## src/rtl/pcie_tx_mux.sv

```systemverilog
// PCIe TX TLP framer: serialises CplD, MRd and MWr TLPs onto a 64-bit AXI-stream port.
// Completions take priority; reads and writes share the port round-robin.
module pcie_tx_mux #(
    parameter int unsigned WR_PAYLOAD_DW = 32,
    parameter int unsigned RD_REQ_DW     = 128,
    parameter bit          ADDR64_ONLY   = 1'b0
) (
    input  logic        clock,
    input  logic        reset,
    input  logic [15:0] pcie_id,
    input  logic        read_completion_valid,
    input  logic [23:0] read_completion_rid_tag,
    input  logic [3:0]  read_completion_lower_addr,
    input  logic [63:0] read_completion_data,
    output logic        read_completion_ready,
    input  logic        read_request_valid,
    input  logic [63:0] read_request_address,
    input  logic [7:0]  read_request_tag,
    output logic        read_request_ready,
    input  logic        write_request_valid,
    input  logic [63:0] write_request_address,
    input  logic [63:0] write_request_data,
    output logic        write_data_ready,
    output logic        write_request_done,
    input  logic        axis_tx_tready,
    output logic [63:0] axis_tx_tdata,
    output logic        axis_tx_1dw,
    output logic        axis_tx_tlast,
    output logic        axis_tx_tvalid
);

    localparam logic [2:0] ST_IDLE = 3'd0;
    localparam logic [2:0] ST_HDR0 = 3'd1;
    localparam logic [2:0] ST_HDR1 = 3'd2;
    localparam logic [2:0] ST_PAY  = 3'd3;
    localparam logic [2:0] ST_TAIL = 3'd4;
    localparam logic [2:0] ST_LAST = 3'd5;

    localparam logic [1:0] K_CPL = 2'd0;
    localparam logic [1:0] K_MRD = 2'd1;
    localparam logic [1:0] K_MWR = 2'd2;

    localparam logic [9:0] WR_LEN   = WR_PAYLOAD_DW[9:0];
    localparam logic [9:0] RD_LEN   = RD_REQ_DW[9:0];
    localparam logic [7:0] LAST_CNT = 8'(WR_PAYLOAD_DW / 2 - 1);
    localparam bit         ONE_WORD = (WR_PAYLOAD_DW == 2);

    function automatic logic [31:0] bswap(input logic [31:0] x);
        return {x[7:0], x[15:8], x[23:16], x[31:24]};
    endfunction

    logic [2:0]  state_q, state_d;
    logic [1:0]  kind_q, kind_d;
    logic        hdr4_q, hdr4_d;
    logic        rr_q, rr_d;
    logic [63:0] addr_q, addr_d;
    logic [7:0]  tag_q, tag_d;
    logic [23:0] rid_tag_q, rid_tag_d;
    logic [3:0]  low_addr_q, low_addr_d;
    logic [63:0] cpl_data_q, cpl_data_d;
    logic [31:0] hold_q, hold_d;
    logic [7:0]  cnt_q, cnt_d;
    logic [63:0] tdata_q, tdata_d;
    logic        tlast_q, tlast_d;
    logic        t1dw_q, t1dw_d;
    logic        tvalid_q, tvalid_d;

    logic        load_en, accept, last_acc, wdr;
    logic [31:0] dw0, dw1;

    always_comb begin
        unique case (kind_q)
            K_CPL: begin
                dw0 = 32'h4A00_0002;
                dw1 = {pcie_id, 16'd8};
            end
            K_MRD: begin
                dw0 = {2'b00, hdr4_q, 19'd0, RD_LEN};
                dw1 = {pcie_id, tag_q, 8'hFF};
            end
            default: begin
                dw0 = {2'b01, hdr4_q, 19'd0, WR_LEN};
                dw1 = {pcie_id, 8'h00, 8'hFF};
            end
        endcase
    end

    always_comb begin
        load_en    = !tvalid_q || axis_tx_tready;
        accept     = tvalid_q && axis_tx_tready;
        state_d    = state_q;
        kind_d     = kind_q;
        hdr4_d     = hdr4_q;
        rr_d       = rr_q;
        addr_d     = addr_q;
        tag_d      = tag_q;
        rid_tag_d  = rid_tag_q;
        low_addr_d = low_addr_q;
        cpl_data_d = cpl_data_q;
        hold_d     = hold_q;
        cnt_d      = cnt_q;
        tdata_d    = tdata_q;
        tlast_d    = tlast_q;
        t1dw_d     = t1dw_q;
        tvalid_d   = tvalid_q && !axis_tx_tready;
        wdr        = 1'b0;

        case (state_q)
            ST_IDLE: begin
                if (read_completion_valid) begin
                    kind_d     = K_CPL;
                    hdr4_d     = 1'b0;
                    rid_tag_d  = read_completion_rid_tag;
                    low_addr_d = read_completion_lower_addr;
                    cpl_data_d = read_completion_data;
                    state_d    = ST_HDR0;
                end else if (read_request_valid && (!write_request_valid || !rr_q)) begin
                    kind_d  = K_MRD;
                    hdr4_d  = ADDR64_ONLY || (read_request_address[63:32] != 32'd0);
                    addr_d  = read_request_address;
                    tag_d   = read_request_tag;
                    rr_d    = 1'b1;
                    state_d = ST_HDR0;
                end else if (write_request_valid) begin
                    kind_d  = K_MWR;
                    hdr4_d  = ADDR64_ONLY || (write_request_address[63:32] != 32'd0);
                    addr_d  = write_request_address;
                    rr_d    = 1'b0;
                    state_d = ST_HDR0;
                end
            end
            ST_HDR0: begin
                if (load_en) begin
                    tdata_d  = {dw1, dw0};
                    tlast_d  = 1'b0;
                    t1dw_d   = 1'b0;
                    tvalid_d = 1'b1;
                    state_d  = ST_HDR1;
                end
            end
            ST_HDR1: begin
                if (load_en) begin
                    tvalid_d = 1'b1;
                    tlast_d  = 1'b0;
                    t1dw_d   = 1'b0;
                    if (kind_q == K_CPL) begin
                        tdata_d = {bswap(cpl_data_q[31:0]), rid_tag_q, 1'b0, low_addr_q, 3'b000};
                        hold_d  = bswap(cpl_data_q[63:32]);
                        state_d = ST_TAIL;
                    end else if (hdr4_q) begin
                        tdata_d = {addr_q[31:0], addr_q[63:32]};
                        tlast_d = (kind_q == K_MRD);
                        cnt_d   = 8'd0;
                        state_d = (kind_q == K_MRD) ? ST_LAST : ST_PAY;
                    end else if (kind_q == K_MRD) begin
                        tdata_d = {32'd0, addr_q[31:0]};
                        tlast_d = 1'b1;
                        t1dw_d  = 1'b1;
                        state_d = ST_LAST;
                    end else begin
                        // 3-DW write: payload slips by one DW, upper half waits in hold_q
                        tdata_d = {bswap(write_request_data[31:0]), addr_q[31:0]};
                        hold_d  = bswap(write_request_data[63:32]);
                        wdr     = 1'b1;
                        cnt_d   = 8'd1;
                        state_d = ONE_WORD ? ST_TAIL : ST_PAY;
                    end
                end
            end
            ST_PAY: begin
                if (load_en) begin
                    tvalid_d = 1'b1;
                    t1dw_d   = 1'b0;
                    wdr      = 1'b1;
                    cnt_d    = cnt_q + 8'd1;
                    if (hdr4_q) begin
                        tdata_d = {bswap(write_request_data[63:32]), bswap(write_request_data[31:0])};
                        tlast_d = (cnt_q == LAST_CNT);
                        state_d = (cnt_q == LAST_CNT) ? ST_LAST : ST_PAY;
                    end else begin
                        tdata_d = {bswap(write_request_data[31:0]), hold_q};
                        hold_d  = bswap(write_request_data[63:32]);
                        tlast_d = 1'b0;
                        state_d = (cnt_q == LAST_CNT) ? ST_TAIL : ST_PAY;
                    end
                end
            end
            ST_TAIL: begin
                if (load_en) begin
                    tdata_d  = {32'd0, hold_q};
                    tlast_d  = 1'b1;
                    t1dw_d   = 1'b1;
                    tvalid_d = 1'b1;
                    state_d  = ST_LAST;
                end
            end
            ST_LAST: begin
                if (accept) begin
                    state_d = ST_IDLE;
                end
            end
            default: state_d = ST_IDLE;
        endcase
    end

    assign last_acc              = (state_q == ST_LAST) && accept;
    assign read_completion_ready = last_acc && (kind_q == K_CPL);
    assign read_request_ready    = last_acc && (kind_q == K_MRD);
    assign write_request_done    = last_acc && (kind_q == K_MWR);
    assign write_data_ready      = wdr;
    assign axis_tx_tdata         = tdata_q;
    assign axis_tx_tlast         = tlast_q;
    assign axis_tx_1dw           = t1dw_q;
    assign axis_tx_tvalid        = tvalid_q;

    always_ff @(posedge clock or posedge reset) begin
        if (reset) begin
            state_q    <= ST_IDLE;
            kind_q     <= K_CPL;
            hdr4_q     <= 1'b0;
            rr_q       <= 1'b0;
            addr_q     <= 64'd0;
            tag_q      <= 8'd0;
            rid_tag_q  <= 24'd0;
            low_addr_q <= 4'd0;
            cpl_data_q <= 64'd0;
            hold_q     <= 32'd0;
            cnt_q      <= 8'd0;
            tdata_q    <= 64'd0;
            tlast_q    <= 1'b0;
            t1dw_q     <= 1'b0;
            tvalid_q   <= 1'b0;
        end else begin
            state_q    <= state_d;
            kind_q     <= kind_d;
            hdr4_q     <= hdr4_d;
            rr_q       <= rr_d;
            addr_q     <= addr_d;
            tag_q      <= tag_d;
            rid_tag_q  <= rid_tag_d;
            low_addr_q <= low_addr_d;
            cpl_data_q <= cpl_data_d;
            hold_q     <= hold_d;
            cnt_q      <= cnt_d;
            tdata_q    <= tdata_d;
            tlast_q    <= tlast_d;
            t1dw_q     <= t1dw_d;
            tvalid_q   <= tvalid_d;
        end
    end

endmodule
```

## config.mk

```make
export PLATFORM = ihp-sg13g2
export DESIGN_NAME = pcie_tx_mux
export DESIGN_NICKNAME = d
export VERILOG_FILES = /design/src/rtl/pcie_tx_mux.sv
export SDC_FILE = /design/constraint.sdc
export NUM_CORES = 1
export LEC_CHECK = 0
export BUFFER_PORTS_ARGS = -buffer_cell sg13g2_buf_2
export CORE_MARGIN = 20
export CORE_UTILIZATION = 41
export DETAILED_ROUTE_END_ITERATION = 8
export GPL_ROUTABILITY_DRIVEN = 0
export GPL_TIMING_DRIVEN = 1
export SYNTH_ARGS = -nofsm -noshare
export SYNTH_HDL_FRONTEND = slang
export SYNTH_SLANG_ARGS = --single-unit
```

## constraint.sdc

```tcl
create_clock -name clock -period 6.5 [get_ports clock]
set_input_delay 0.975 -clock clock [delete_from_list [all_inputs] [get_ports clock]]
set_output_delay 0.975 -clock clock [all_outputs]
set_load 0.02 [all_outputs]
```

## ihp-sg13g2_excerpts/config.mk

```make
# From ihp-sg13g2/config.mk (excerpt)
# A value set with ?= is a default, which the design's own settings replace.
export DONT_USE_CELLS += \
sg13g2_lgcp_1 \
sg13g2_sighold \
sg13g2_slgcp_1 \
sg13g2_dfrbp_2
export MIN_ROUTING_LAYER    ?= Metal2
export MAX_ROUTING_LAYER    ?= Metal5
```

## ihp-sg13g2_excerpts/tech.lef

```lef
# From ihp-sg13g2/lef/sg13g2_tech.lef (excerpt)
LAYER Metal2
  TYPE ROUTING ;
  DIRECTION VERTICAL ;
  PITCH 0.48 ;
  WIDTH 0.20 ;
END Metal2
LAYER Metal3
  TYPE ROUTING ;
  DIRECTION HORIZONTAL ;
  PITCH 0.42 ;
  WIDTH 0.20 ;
END Metal3
LAYER Metal4
  TYPE ROUTING ;
  DIRECTION VERTICAL ;
  PITCH 0.48 ;
  WIDTH 0.20 ;
END Metal4
LAYER Metal5
  TYPE ROUTING ;
  DIRECTION HORIZONTAL ;
  PITCH 0.42 ;
  WIDTH 0.20 ;
END Metal5
# From ihp-sg13g2/lef/sg13g2_stdcell.lef (excerpt)
SITE CoreSite
  CLASS CORE ;
  SIZE 0.48 BY 3.78 ;
END CoreSite
```

## ihp-sg13g2_excerpts/setRC.tcl

```tcl
# From ihp-sg13g2/setRC.tcl (excerpt)
# kohm/um and pF/um, for estimates until the routed wires are extracted.
set_layer_rc -layer Metal2 -resistance 2.53519E-03 -capacitance 1.69121E-04
set_layer_rc -layer Metal3 -resistance 1.54329E-03 -capacitance 1.82832E-04
set_layer_rc -layer Metal4 -resistance 6.31424E-04 -capacitance 1.66454E-04
set_layer_rc -layer Metal5 -resistance 6.84051E-04 -capacitance 8.57431E-05
set_wire_rc -signal -resistance 2.07259E-03 -capacitance 1.73072E-04
set_wire_rc -clock -resistance 2.48603E-03 -capacitance 1.44812E-04
```

## ihp-sg13g2_excerpts/cells.lib

```liberty
/* An excerpt, not the whole library; the values are those that the flow read. Cells: for some kinds
   of gate, the type with the most instances after synthesis of the first run. It also covers part
   of the worst setup path after layout of the first run. Delay tables are given for some arcs of
   that path. Where several tables fit an arc's edges, the slowest sets its delay; tables that set
   no delay on this path are left out. The other tables are samples, cut to their first index
   points. Other cells, attributes and tables are omitted. */
/* ihp-sg13g2/lib/sg13g2_stdcell_typ_1p20V_25C.lib */
library (sg13g2_stdcell_typ_1p20V_25C) {
  delay_model : table_lookup;
  capacitive_load_unit (1,pf);
  leakage_power_unit : "1pW";
  time_unit : "1ns";
  voltage_unit : "1V";
  input_threshold_pct_fall : 50;
  input_threshold_pct_rise : 50;
  nom_temperature : 25;
  nom_voltage : 1.2;
  output_threshold_pct_fall : 50;
  output_threshold_pct_rise : 50;
  slew_lower_threshold_pct_fall : 20;
  slew_lower_threshold_pct_rise : 20;
  slew_upper_threshold_pct_fall : 80;
  slew_upper_threshold_pct_rise : 80;
  operating_conditions (sg13g2_stdcell_typ_1p20V_25C) {
    process : 1;
    temperature : 25;
    voltage : 1.2;
  }
  power_lut_template (POWER_7x7ds1) {
    variable_1 : input_transition_time;
    variable_2 : total_output_net_capacitance;
  }
  lu_table_template (TIMING_DELAY_7x7ds1) {
    variable_1 : input_net_transition;
    variable_2 : total_output_net_capacitance;
  }
  power_lut_template (passive_POWER_7x1ds1) {
    variable_1 : input_transition_time;
  }
  cell (sg13g2_a21oi_1) {
    area : 9.072;
    pin (Y) {
      direction : "output";
      function : "!((A1*A2)+B1)";
      timing () {
        related_pin : "B1";
        timing_sense : negative_unate;
        timing_type : combinational;
        when : "(A1 * !A2)";
        cell_rise (TIMING_DELAY_7x7ds1) {
          index_1 ("0.0186, 0.0966, 0.174, 0.3294, 0.6408, 1.263, 2.5074");
          index_2 ("0.001, 0.0234, 0.039, 0.0648, 0.108, 0.18, 0.3");
          values ( \
            "0.0442518, 0.177882, 0.26846, 0.41776, 0.667508, 1.08338, 1.7764", \
            "0.0714742, 0.213119, 0.303945, 0.453705, 0.703854, 1.11994, 1.81422", \
            "0.0880628, 0.246723, 0.338496, 0.488213, 0.738568, 1.15557, 1.84807", \
            "0.110441, 0.306734, 0.407092, 0.56081, 0.811394, 1.22783, 1.92065", \
            "0.141166, 0.397947, 0.520893, 0.695059, 0.958079, 1.3774, 2.0701", \
            "0.181362, 0.523613, 0.681658, 0.900786, 1.2082, 1.66193, 2.36418", \
            "0.233712, 0.687653, 0.901985, 1.1898, 1.58521, 2.13159, 2.91669" \
          );
        }
      }
    }
    pin (A1) {
      direction : "input";
      capacitance : 0.00301392;
    }
    pin (A2) {
      direction : "input";
      capacitance : 0.00304949;
    }
    pin (B1) {
      direction : "input";
      capacitance : 0.00287829;
    }
  }
  cell (sg13g2_dfrbpq_1) {
    area : 48.9888;
    cell_leakage_power : 510.516;
    pin (Q) {
      direction : "output";
      function : "IQ";
    }
    pin (CLK) {
      direction : "input";
      capacitance : 0.00276968;
      internal_power () {
        rise_power (passive_POWER_7x1ds1) {
          index_1 ("0.0186, 0.0966, 0.174");
          values ( \
            "0.0110468, 0.0106605, 0.0106869" \
          );
        }
      }
    }
    pin (D) {
      direction : "input";
      capacitance : 0.00141962;
    }
    pin (RESET_B) {
      direction : "input";
      capacitance : 0.00508666;
    }
    ff (IQ,IQN) {
      clear : "RESET_B'";
      clocked_on : "CLK";
      next_state : "D";
    }
  }
  cell (sg13g2_mux2_1) {
    area : 18.144;
    cell_leakage_power : 246.339;
    pin (X) {
      direction : "output";
      function : "(!S*A0)+(S*A1)";
      internal_power () {
        related_pin : "S";
        rise_power (POWER_7x7ds1) {
          index_1 ("0.0186, 0.0966, 0.174");
          index_2 ("0.001, 0.0234");
          values ( \
            "0.00907677, 0.00945737", \
            "0.00898543, 0.00934673", \
            "0.00895423, 0.00924473" \
          );
        }
      }
    }
    pin (A0) {
      direction : "input";
      capacitance : 0.00278055;
    }
    pin (A1) {
      direction : "input";
      capacitance : 0.00288461;
    }
    pin (S) {
      direction : "input";
      capacitance : 0.00505031;
    }
  }
  cell (sg13g2_nand2_1) {
    area : 7.2576;
    cell_leakage_power : 81.2456;
    pin (Y) {
      direction : "output";
      function : "!(A*B)";
    }
    pin (A) {
      direction : "input";
      capacitance : 0.00288593;
    }
    pin (B) {
      direction : "input";
      capacitance : 0.00297812;
    }
  }
  cell (sg13g2_nand2b_1) {
    area : 9.072;
    pin (Y) {
      direction : "output";
      function : "!(!A_N*B)";
      timing () {
        related_pin : "A_N";
        timing_sense : positive_unate;
        timing_type : combinational;
        cell_rise (TIMING_DELAY_7x7ds1) {
          index_1 ("0.0186, 0.0966, 0.174, 0.3294, 0.6408, 1.263, 2.5074");
          index_2 ("0.001, 0.0234, 0.039, 0.0648, 0.108, 0.18, 0.3");
          values ( \
            "0.0520899, 0.117563, 0.161084, 0.23316, 0.35317, 0.5536, 0.887144", \
            "0.0854411, 0.151485, 0.195193, 0.267197, 0.387421, 0.587662, 0.921631", \
            "0.106475, 0.173123, 0.216762, 0.288729, 0.409, 0.609352, 0.943071", \
            "0.136113, 0.205001, 0.248552, 0.320037, 0.440378, 0.640785, 0.97438", \
            "0.176159, 0.251246, 0.294552, 0.365985, 0.48575, 0.68581, 1.01954", \
            "0.230913, 0.318409, 0.361631, 0.432675, 0.552261, 0.75204, 1.08467", \
            "0.301708, 0.409804, 0.456663, 0.529058, 0.649462, 0.848381, 1.18183" \
          );
        }
      }
    }
    pin (A_N) {
      direction : "input";
      capacitance : 0.00224218;
    }
    pin (B) {
      direction : "input";
      capacitance : 0.00302537;
    }
  }
  cell (sg13g2_o21ai_1) {
    area : 9.072;
    cell_leakage_power : 126.64;
    pin (Y) {
      direction : "output";
      function : "!((A1+A2)*B1)";
    }
    pin (A1) {
      direction : "input";
      capacitance : 0.00337155;
    }
    pin (A2) {
      direction : "input";
      capacitance : 0.0033406;
    }
    pin (B1) {
      direction : "input";
      capacitance : 0.00320963;
    }
  }
}
```

# Word-level counts from Yosys, hierarchy flattened
# Cells that the tools add are included.
word_totals:
  word_cells: 139
  register_bits: 278
op_classes:
  n_reduce_logical: 33
  mux: 69
  bitwise: 1
  add_sub_neg: 1
  eq_ne: 20
ops:
  columns: ["operator", "count"]
  rows:
  - ["64-bit 2-to-1 mux", 10]
  - ["64-bit case mux with 4 select lines", 1]
  - ["32-bit 2-to-1 mux", 6]
  - ["32-bit case mux with 2 select lines", 1]
  - ["32-bit nonzero test", 2]
  - ["31-bit case mux with 2 select lines", 1]
  - ["8-bit 2-to-1 mux", 5]
  - ["3-bit 2-to-1 mux", 13]
  - ["16-bit case mux with 2 select lines", 1]
  - ["1-bit 2-to-1 mux", 23]
  - ["3-bit case mux with 6 select lines", 1]
  - ["8-bit case mux with 2 select lines", 1]
  - ["2-bit != test, second input constant", 7]
  - ["6-bit AND reduction", 2]
  - ["5-bit AND reduction", 2]
  - ["3-bit != test, second input constant", 3]
  - ["8-bit by 1-bit adder with 8-bit output, second input constant", 1]
  - ["8-bit by 4-bit equality test with 1-bit output, second input constant", 1]
  - ["1-bit logical AND", 7]
  - ["3-bit by 2-bit equality test with 1-bit output, second input constant", 2]
  - ["3-bit equality test, second input constant", 2]
  - ["2-bit 2-to-1 mux", 3]
  - ["3-bit AND reduction", 2]
  - ["3-bit nonzero test", 2]
  - ["other kinds (19)", 25]

# Longest topological paths before layout
# Gate-level depths: netlist of the first run.
depth:
  word_depth: 6
  depth_mapped: 9
  mapped_depth_nobuf: 5

# Worst setup path before layout of the first run
# No wires, ideal clock.
synth_path:
  kind: "input port to output port"
  startpoint: "in axis_tx_tready"
  endpoint: "out write_data_ready"
  path_buffers: 2
  cell_stages: 6
  required_time_ns: 5.525
  path_slack_ns: 3.890
  t_arrival_ns: 1.635
  path_cell_list: "nand2b_1 buf_2 nand2_2 a21o_1 buf_1 a21oi_1"
synth_between:
  elab_chain_len: 3
synth_rtl:
  columns: ["item", "line", "source"]
  rows:
  - ["from (decl)", "25", "input logic axis_tx_tready,"]
  - ["1-bit logical OR *", "89", "load_en = !tvalid_q || axis_tx_tready;"]
  - ["1-bit 2-to-1 mux, on equally long branches", "171, 142", null]
  - ["1-bit case mux with 2 select lines *", "108", "case (state_q)"]
  - ["to (decl)", "23", "output logic write_data_ready,"]
# Mark *: on every way between the ends. The rest lies on a longest branch, timed or not.

# Worst setup path after layout of the first run
# Ends and elaborated chain as after synthesis.

# Use of the excerpt's cells after synthesis of the first run
synth_cells_by_type:
  columns: ["lib_cell", "count", "total_area_um2"]
  rows:
  - ["dfrbpq_1", 278, 13618.9]
  - ["mux2_1", 211, 3828.4]
  - ["nand2_1", 121, 878.2]
  - ["o21ai_1", 99, 898.1]
  - ["a21oi_1", 84, 762.0]
  - ["nand2b_1", 7, 63.5]
  - ["other types (26)", 523, 5407.6]
  - ["total", 1323, 25456.8]

# Worst setup path after layout of the first run, arc by arc
# Extracted parasitics: loads include the wires, and delays are computed at the effective capacitance, not at the whole load.
layout_launch:
  kind: "input port to output port"
  input_arrival_ns: 0.9750
layout_arcs:
  columns: ["lib_cell", "pins", "edges", "input_wire_delay_ns", "input_slew_ns", "fanout", "load_pF", "arc_delay_ns", "out_arrival_ns"]
  rows:
  - ["buf_2", "A->X", "rise->rise", 0.0000, 0.0001, 4, 0.0168, 0.0711, 1.0461]
  - ["nand2b_1", "A_N->Y", "rise->rise", 0.0003, 0.0436, 6, 0.0276, 0.1400, 1.1864]
  - ["nand2_2", "A->Y", "rise->fall", 0.0004, 0.1282, 5, 0.0217, 0.1127, 1.2994]
  - ["a21o_1", "B1->X", "fall->fall", 0.0001, 0.0931, 8, 0.0398, 0.2235, 1.5230]
  - ["a21oi_1", "B1->Y", "fall->rise", 0.0004, 0.1329, 2, 0.0098, 0.1377, 1.6611]
  - ["buf_2", "A->X", "rise->rise", 0.0001, 0.1176, 1, 0.0253, 0.1378, 1.7990]
layout_path_end:
  t_arrival_ns: 1.7994
  required_time_ns: 5.5250
  path_slack_ns: 3.7256

==> flow_metrics.py, run 1 <==
metrics = {
    "clock_tree": {
        "cts_tree": "done",
        "cts_setup_buffers": 0,
        "clockBufferDepth": 3,
        "cts_resized": 0,
        "clkLatencyLatePin_ns": 0.31,
        "ctsHoldBuffers": 0,
        "clock_sinks": 278,
        "numCtsBuffers": 44,
        "h-tree-depth": 3,
        "path_clk_slew_ns": 0.03,
        "cts_root_buffer": "buf_8",
    },
    "detailed_routing": {
        "firstDrtPassIters": 5,
        "vias": 12000,
        "ant_nets": 0,
        "wl_per_cell_microns": 39.8,
        "first_iter_violations": 796,
        "routed_wl_microns": 72200,
        "drc": 0,
        "avgViaCountPerCell": 6.64,
    },
    "worst_setup_path": {
        "timing.rr.end": "axis_tx_tdata[47]",
        "crit_chain": "buf_2 > nand2b_1 > nand2_2 > a21o_1 > a21oi_1 > buf_2",
        "crit_start": "axis_tx_tready",
        "cp.arrival_ns": 1.80,
        "end_kind": "output port",
        "cpPeakStageDelay_ns": 0.22,
        "reg2regPathDepth": 7,
        "required_ns": 5.52,
        "r2r-start": "kind_q[1]",
        "crit_path_frequent_cell": "buf_2",
        "cp_max_fo": 8,
        "startpoint_type": "input pin",
        "crit_type": "input pin to output port",
        "critPathCapture": "write_data_ready",
        "reg2reg_slack_ns": 4.23,
        "slowest_stage": "a21o_1",
    },
    "timing": {
        "slew_headroom": 0.621,
        "setup_ws_ns": 3.73,
        "fin_tns_setup_ns": 0,
        "finalHoldViolCount": 0,
        "finalSetupViolCount": 0,
        "fin_crit_sh": 0.427,
        "tightest_slew_ns": 0.951,
        "final.setup_skew_ns": 0.0127,
        "max_freq_mhz": 360,
        "min_period_ns": 2.77,
        "drv_fanout": 0,
        "report.final.slew_viol_count": 0,
        "rsz0062_at_grt": "no",
    },
    "status": {
        "outcome": "complete, no violations",
    },
    "final_layout": {
        "drive_above_1_share": 0.246,
        "syn2layout_area_growth_pct": 21.5,
        "antennaDiodeCount": 0,
        "final_cell_mix": "buf_2, dfrbpq_1, mux2_1",
        "nets": 2124,
        "layout_commonest_cell": "buf_2",
        "post-route-util": 0.507,
    },
    "floorplanning": {
        "nWellTaps": 0,
        "die_x_microns": 289,
        "initial_core_util": 0.417,
        "dieHeight_microns": 289,
        "core_sq_mm": 0.0611,
        "fp.dieArea_sq_mm": 0.0836,
        "ios": 385,
        "num_rows": 65,
    },
    "flow_run": {
        "cap_violations": 0,
    },
    "power_and_ir_drop": {
        "p_sw_uw": 2150,
        "power_density_mw_per_mm2": 249,
        "combPwrFrac": 0.307,
        "power_frac_clock": 0.196,
        "swShare": 0.279,
        "leakage_uw": 2.10,
        "power.internal_uw": 5560,
        "peakVddDrop_uv": 2960,
        "pwr-share-seq": 0.497,
    },
    "global_routing": {
        "antenna_found_initial": 0,
        "grtUsageTotal": 0.109,
        "grt.overflow.total": 0,
        "grt_use_metal2": 0.269,
        "grt_max_degree": 9,
        "grt.busiest_layer": "Metal2",
        "grt_pass1_wl_microns": 102000,
        "grtUsagemetal3": 0.176,
        "globalRoutemetal4Util": 0.00123,
        "first_global_vias": 12400,
    },
    "logic_synthesis": {
        "ys_seq_elements": 278,
        "yosysSeqAreaShare": 0.535,
        "synth_nets": 1637,
        "synth_ff_type": "dfrbpq_1",
        "syn_area_sq_mm": 0.0255,
        "synth.distinct_cells": 32,
        "syn_area_per_cell_sq_um": 19.2,
        "yosysWarnings": 1,
        "syn_inst": 1323,
    },
    "placed_design": {
        "place_ws_ns": 3.67,
        "hpwl_microns": 60400,
        "portBuffers": 384,
    },
    "worst_hold_path": {
        "min_path_cells": 2,
        "hold_path.class": "flop to flop",
    },
}
[worst max-delay path: cells and delay by family]
kind                   cells  cell delay (ns)
buffers and inverters      2             0.21
AO/OA/AOI/OAI              2             0.36
AND/OR/NAND/NOR            2             0.25
[layout make-up]
class / instances / area (sq um)
clock buffers: 49 / 2030
clock inverters: 1 / 7.26
fillers: 3439 / 30100
inverters: 48 / 261
multi-input cells: 884 / 10300
flip-flops and latches: 278 / 13600
repair buffers: 554 / 4720
[per-stage QoR]
stage	total power (uW)	cells	instance area (sq um)	hold slack, ns
after CTS	7720	1814	30900	0.286
after floorplan	5470	1323	25500	0.262
final	7710	1814	30900	0.282
after global placement	6160	1764	28900	0.277
after detailed placement	6200	1764	28900	0.278
after global routing	8040	1814	30900	0.302
[synth_stat cells, drive strengths merged (6+ instances only)]
cell | count | area (sq um)
dfrbpq | 278 | 13600
mux2 | 211 | 3830
nand2 | 124 | 911
buf | 113 | 1270
o21ai | 99 | 898
nor2b | 87 | 797
a21oi | 84 | 762
a22oi | 77 | 835
a221oi | 68 | 987
inv | 48 | 261
nor2 | 26 | 200
and2 | 23 | 209
nand3 | 22 | 200
nor4 | 19 | 218
nor3 | 17 | 161
nand2b | 8 | 78.0
a21o | 7 | 88.9
nand4 | 6 | 65.3
[kinds of logic after synthesis]
logic type	count (synthesis)	share of synthesized area
buffers and inverters	161	0.0601
DFF	278	0.535
AOI/OAI and AO/OA	335	0.140
muxes	211	0.150
and+or+nand+nor	338	0.114
[power by group through the flow]
stage	Combinational (uW)	Clock (uW)	Sequential, uW
final	2360	1510	3840
after global routing	2570	1570	3900
after CTS	2370	1520	3840
after detailed placement	2350	0	3850
after global placement	2320	0	3840
after floorplan	1640	0	3820
[per-layer routing]
metal,vias up,routed length [microns]
Metal4,2,2190
Metal5,-,14
Metal2,5767,37300
Metal1,5973,-
Metal3,305,32700
[worst min path at each step]
stage	from	to	slack, ns
after floorplan	addr_q[61]	addr_q[61]	0.26
after global placement	axis_tx_tdata[22]	axis_tx_tdata[22]	0.28
after detailed placement	axis_tx_tdata[23]	axis_tx_tdata[23]	0.28
after CTS	axis_tx_tdata[23]	axis_tx_tdata[23]	0.29
after global routing	addr_q[54]	addr_q[54]	0.30
final	axis_tx_tdata[23]	axis_tx_tdata[23]	0.28
[registers in the layout, summed over array words and instances, names as in the netlist]
signal and cells:
state_q 3, cpl_data_q 64, rr_q 1, addr_q 64, low_addr_q 4, axis_tx_tdata 64
tag_q 8, axis_tx_tlast 1, cnt_q 8, hdr4_q 1, axis_tx_tvalid 1, axis_tx_1dw 1
hold_q 32, kind_q 2, rid_tag_q 24
No activity file was read; power rests on OpenSTA's default activity.
==> inputs of run 2 (changes only) <==
==> constraint.sdc (replaced) <==
create_clock -name clock -period 2.6 [get_ports clock]
set_input_delay 0.39 -clock clock [delete_from_list [all_inputs] [get_ports clock]]
set_output_delay 0.39 -clock clock [all_outputs]
set_load 0.02 [all_outputs]
==> run 2 against run 1 <==
  * Clock-buffer cell count unchanged
  * Clock power rose to 2.5 times the previous value
  * Sequential power increased to 2.5 times the previous value
  * Die area stayed put
  * Register-to-register slack got worse by 3.6 ns
  * First-iteration DRC count fell by 0.25%
  * Setup slack lost 3.1 ns
==> flow_metrics.py, run 2 (synthesis gave the netlist of run 1 again) <==
metrics = {
    "floorplanning": {
        "ios": 385,
        "initial_core_util": 0.417,
        "fp.dieArea_sq_mm": 0.0836,
        "dieHeight_microns": 289,
        "num_rows": 65,
        "nWellTaps": 0,
        "die_x_microns": 289,
        "core_sq_mm": 0.0611,
    },
    "detailed_routing": {
        "dr_wl_metal4_microns": 3060,
        "avgViaCountPerCell": 6.70,
        "wl_metal3_microns": 32500,
        "firstDrtPassIters": 4,
        "drc": 0,
        "ant_nets": 0,
        "metal2_length_microns": 37600,
        "first_iter_violations": 794,
        "wl_per_cell_microns": 39.8,
        "vias": 12300,
        "routed_wl_microns": 73100,
    },
    "final_layout": {
        "syn2layout_area_growth_pct": 22.6,
        "nFillCells": 3439,
        "post-route-util": 0.511,
        "regArea_sq_mm": 0.0136,
        "final_cell_mix": "buf_2, dfrbpq_1, mux2_1",
        "nets": 2147,
        "fin_area_sq_mm": 0.0312,
        "layout_commonest_cell": "buf_2",
        "multi_input_area_sq_mm": 0.0103,
        "antennaDiodeCount": 0,
        "drive_above_1_share": 0.255,
    },
    "worst_setup_path": {
        "reg2reg_slack_ns": 0.60,
        "cp_max_fo": 8,
        "startpoint_type": "flop",
        "end_kind": "flop",
        "timing.rr.end": "cpl_data_q[30]",
        "reg2regPathDepth": 7,
        "r2r-start": "state_q[1]",
        "crit_type": "flop to flop",
        "required_ns": 2.78,
        "cp.arrival_ns": 2.18,
    },
    "timing": {
        "finalHoldViolCount": 0,
        "report.final.slew_viol_count": 0,
        "rsz0062_at_grt": "no",
        "finalSetupViolCount": 0,
        "fin_tns_setup_ns": 0,
        "setup_ws_ns": 0.603,
        "tightest_slew_ns": 0.519,
        "min_period_ns": 2.00,
        "fin_crit_sh": 0.768,
        "drv_fanout": 0,
        "max_freq_mhz": 501,
        "slew_headroom": 0.793,
        "final.setup_skew_ns": 0.00982,
    },
    "global_routing": {
        "grt.overflow.total": 0,
        "grt_max_degree": 9,
        "first_global_vias": 12600,
        "antenna_found_initial": 0,
        "grtUsageTotal": 0.110,
        "grt_pass1_wl_microns": 103000,
    },
    "power_and_ir_drop": {
        "pwr-share-seq": 0.497,
        "leakage_uw": 2.08,
        "swShare": 0.278,
        "power_density_mw_per_mm2": 621,
        "power.internal_uw": 14000,
        "peakVddDrop_uv": 14600,
        "p_sw_uw": 5390,
        "combPwrFrac": 0.308,
        "power_frac_clock": 0.195,
    },
    "clock_tree": {
        "path_clk_slew_ns": 0.03,
        "numCtsBuffers": 44,
        "clkLatencyLatePin_ns": 0.31,
        "cts_root_buffer": "buf_8",
        "h-tree-depth": 3,
        "clock_sinks": 278,
        "ctsHoldBuffers": 0,
        "cts_setup_buffers": 0,
        "cts_resized": 0,
        "cts_tree": "done",
        "clockBufferDepth": 3,
    },
    "placed_design": {
        "placed_cell_area_sq_mm": 0.0292,
        "place_ws_ns": 0.686,
        "hpwl_microns": 61200,
        "portBuffers": 384,
    },
    "worst_hold_path": {
        "min_path_cells": 2,
        "hold_path_end": "cpl_data_q[12]",
        "hold_path.class": "input pin to flop",
        "worstHoldStart": "read_completion_data[12]",
    },
    "flow_run": {
        "cap_violations": 0,
    },
    "status": {
        "outcome": "complete, no violations",
    },
}
[run 2: cell types whose count changed in the layout (fill, tap and decap cells not counted)]
| cell | previous run | this run |
|---|---|---|
| buf_1 | 169 | 170 |
| buf_4 | 0 | 3 |
| buf_8 | 9 | 12 |
| buf_2 | 385 | 401 |
| inv_4 | 0 | 1 |
| inv_1 | 48 | 47 |
[run 2: worst max-delay path, cell delays in order (launching register included)]
cell	delay [ns]
dfrbpq_1	0.24
buf_1	0.17
nor3_1	0.28
nand2_1	0.52
buf_4	0.21
buf_2	0.09
buf_1	0.18
mux2_1	0.18
[run 2: metal layers]
layer   part of all wire  vias to the layer above  GRT usage
Metal5                 0                        -          0
Metal4             0.042                        2    0.00496
Metal3              0.44                      392      0.175
Metal2              0.51                     5892      0.272
Metal1                 -                     6021          -
[run 2: power by group through the flow]
| stage | registers (uW) | logic [uW] | clock network, uW |
|---|---|---|---|
| floorplan | 9460 | 4110 | 0 |
| global placement | 9650 | 5840 | 0 |
| detailed placement | 9670 | 5920 | 0 |
| CTS | 9640 | 5970 | 3780 |
| global route | 9790 | 6470 | 3930 |
| finish | 9630 | 5970 | 3780 |
[run 2: cell type report]
cell class,count,area share
Clock buffer,49,0.0649
Multi-Input combinational cell,884,0.330
Clock inverter,1,0.000232
Inverter,48,0.00854
Sequential cell,278,0.436
Timing Repair Buffer,577,0.160
[run 2: worst max-delay path by stage]
stage / startpoint / to / slack, ns / cells past startpoint
final: state_q[1] / cpl_data_q[30] / 0.60 / 7
after detailed placement: state_q[1] / cpl_data_q[59] / 0.69 / 7
after floorplan: reset / addr_q[0] / 0.79 / 1
after global placement: read_request_valid / addr_q[14] / 0.80 / 9
after global routing: state_q[2] / write_data_ready / 0.47 / 6
after CTS: state_q[2] / write_data_ready / 0.60 / 6
[run 2: through the flow]
step | total power (uW) | hold WS, ns | cells
after floorplan | 13600 | 0.262 | 1323
after global placement | 15500 | 0.273 | 1786
after detailed placement | 15600 | 0.276 | 1787
after CTS | 19400 | 0.244 | 1837
after global routing | 20200 | 0.236 | 1837
final | 19400 | 0.273 | 1837
==> inputs of run 3 (changes only) <==
==> constraint.sdc (replaced) <==
create_clock -name clock -period 2.1 [get_ports clock]
set_input_delay 0.315 -clock clock [delete_from_list [all_inputs] [get_ports clock]]
set_output_delay 0.315 -clock clock [all_outputs]
set_load 0.02 [all_outputs]
==> run 3 against run 2 <==
  * Setup slack lost 0.32 ns
  * Largest power group unchanged
  * Core utilization rose by 0.22 points
  * Final cell count grew 0.76%
  * First-iteration DRC count is 1.9% higher
  * Largest cell class unchanged
==> flow_metrics.py, run 3 (synthesis gave the netlist of run 1 again) <==
metrics = {
    "status": {
        "outcome": "complete, no violations",
    },
    "clock_tree": {
        "clock_sinks": 278,
        "path_clk_slew_ns": 0.03,
        "h-tree-depth": 3,
        "cts_root_buffer": "buf_8",
        "cts_tree": "done",
        "clockBufferDepth": 3,
        "cts_resized": 0,
        "ctsHoldBuffers": 0,
        "numCtsBuffers": 44,
        "clkLatencyLatePin_ns": 0.31,
        "cts_setup_buffers": 0,
    },
    "final_layout": {
        "nFillCells": 3441,
        "finalNonFillerCells": 1851,
        "layout_commonest_cell": "buf_2",
        "nets": 2161,
        "syn2layout_area_growth_pct": 23.1,
        "final_cell_mix": "buf_2, dfrbpq_1, mux2_1",
        "fin_area_sq_mm": 0.0313,
        "regArea_sq_mm": 0.0136,
        "antennaDiodeCount": 0,
        "multi_input_area_sq_mm": 0.0103,
        "drive_above_1_share": 0.258,
    },
    "floorplanning": {
        "die_x_microns": 289,
        "fp.dieArea_sq_mm": 0.0836,
        "num_rows": 65,
        "dieHeight_microns": 289,
        "nWellTaps": 0,
        "initial_core_util": 0.417,
        "core_sq_mm": 0.0611,
        "ios": 385,
    },
    "global_routing": {
        "grt_pass1_wl_microns": 103000,
        "grt.overflow.total": 0,
        "antenna_found_initial": 0,
        "grtUsageTotal": 0.110,
        "grt_max_degree": 9,
        "first_global_vias": 12800,
    },
    "placed_design": {
        "portBuffers": 384,
        "hpwl_microns": 61200,
        "placed_cell_area_sq_mm": 0.0293,
        "placed_cells": 1801,
    },
    "detailed_routing": {
        "avgViaCountPerCell": 6.58,
        "vias": 12200,
        "first_iter_violations": 809,
        "drc": 0,
        "wl_per_cell_microns": 39.1,
        "routed_wl_microns": 72400,
        "ant_nets": 0,
        "firstDrtPassIters": 4,
    },
    "worst_setup_path": {
        "reg2reg_slack_ns": 0.38,
        "r2r-start": "state_q[0]",
        "required_ns": 1.78,
        "reg2regPathDepth": 7,
        "crit_type": "flop to output port",
        "startpoint_type": "flop",
        "crit_start": "state_q[1]",
        "timing.rr.end": "cpl_data_q[0]",
        "cp_max_fo": 8,
        "end_kind": "output port",
        "cp.arrival_ns": 1.50,
    },
    "power_and_ir_drop": {
        "leakage_uw": 2.07,
        "power_density_mw_per_mm2": 766,
        "peakVddDrop_uv": 12200,
    },
    "flow_run": {
        "cap_violations": 0,
    },
    "timing": {
        "min_period_ns": 1.81,
        "report.final.slew_viol_count": 0,
        "slew_headroom": 0.814,
        "fin_crit_sh": 0.864,
        "final.setup_skew_ns": 0.00847,
        "finalSetupViolCount": 0,
        "drv_fanout": 0,
        "finalHoldViolCount": 0,
        "max_freq_mhz": 551,
        "rsz0062_at_grt": "no",
        "tightest_slew_ns": 0.466,
        "fin_hold_ws_ns": 0.198,
        "fin_tns_setup_ns": 0,
    },
    "worst_hold_path": {
        "worstHoldStart": "read_completion_data[15]",
        "min_path_cells": 2,
        "hold_path_end": "cpl_data_q[15]",
        "hold_path.class": "input pin to flop",
    },
}
[run 3: cell types whose count changed in the layout (fill, tap and decap cells not counted)]
cell   before  now
buf_2     401  406
buf_1     170  176
buf_4       3    6
[run 3: worst max-delay path by stage]
stage	to	slack, ns	depth (start not counted)
final	write_data_ready	0.29	5
after global routing	write_data_ready	0.21	5
after CTS	write_data_ready	0.32	5
after detailed placement	cpl_data_q[47]	0.43	7
after global placement	cpl_data_q[0]	0.39	7
after floorplan	addr_q[0]	0.36	1
[run 3: stage by stage]
stage	power (uW)	worst slack, ns	utilization
2_1_floorplan	16800	0.361	-
3_3_place_gp	19200	0.386	0.480
3_5_place_dp	19400	0.431	0.480
4_1_cts	24000	0.316	0.513
5_1_grt	25000	0.212	0.513
6_report	24000	0.285	0.513
[run 3: routing by layer]
| metal | track usage | routed length, microns |
|---|---|---|
| Metal5 | 0 | 12 |
| Metal4 | 0.00343 | 2610 |
| Metal2 | 0.271 | 37000 |
| Metal3 | 0.177 | 32700 |
[run 3: worst max-delay path: stages, from the launching register on]
cell	delay, ns
dfrbpq_1	0.22
nor2b_2	0.23
nand2_2	0.14
a21o_1	0.25
a21oi_1	0.19
buf_2	0.15
[run 3: cell type report]
class	instances	area share
clock buffers	49	0.0646
clock inverters	1	0.000232
inverters	48	0.00851
multi-input cells	884	0.329
flip-flops and latches	278	0.434
repair buffers	591	0.163
[run 3: report_power, final]
part	total (uW)	internal, uW	switching (uW)
clock network	4660	3070	1590
logic	7440	3550	3890
registers	11900	10700	1180
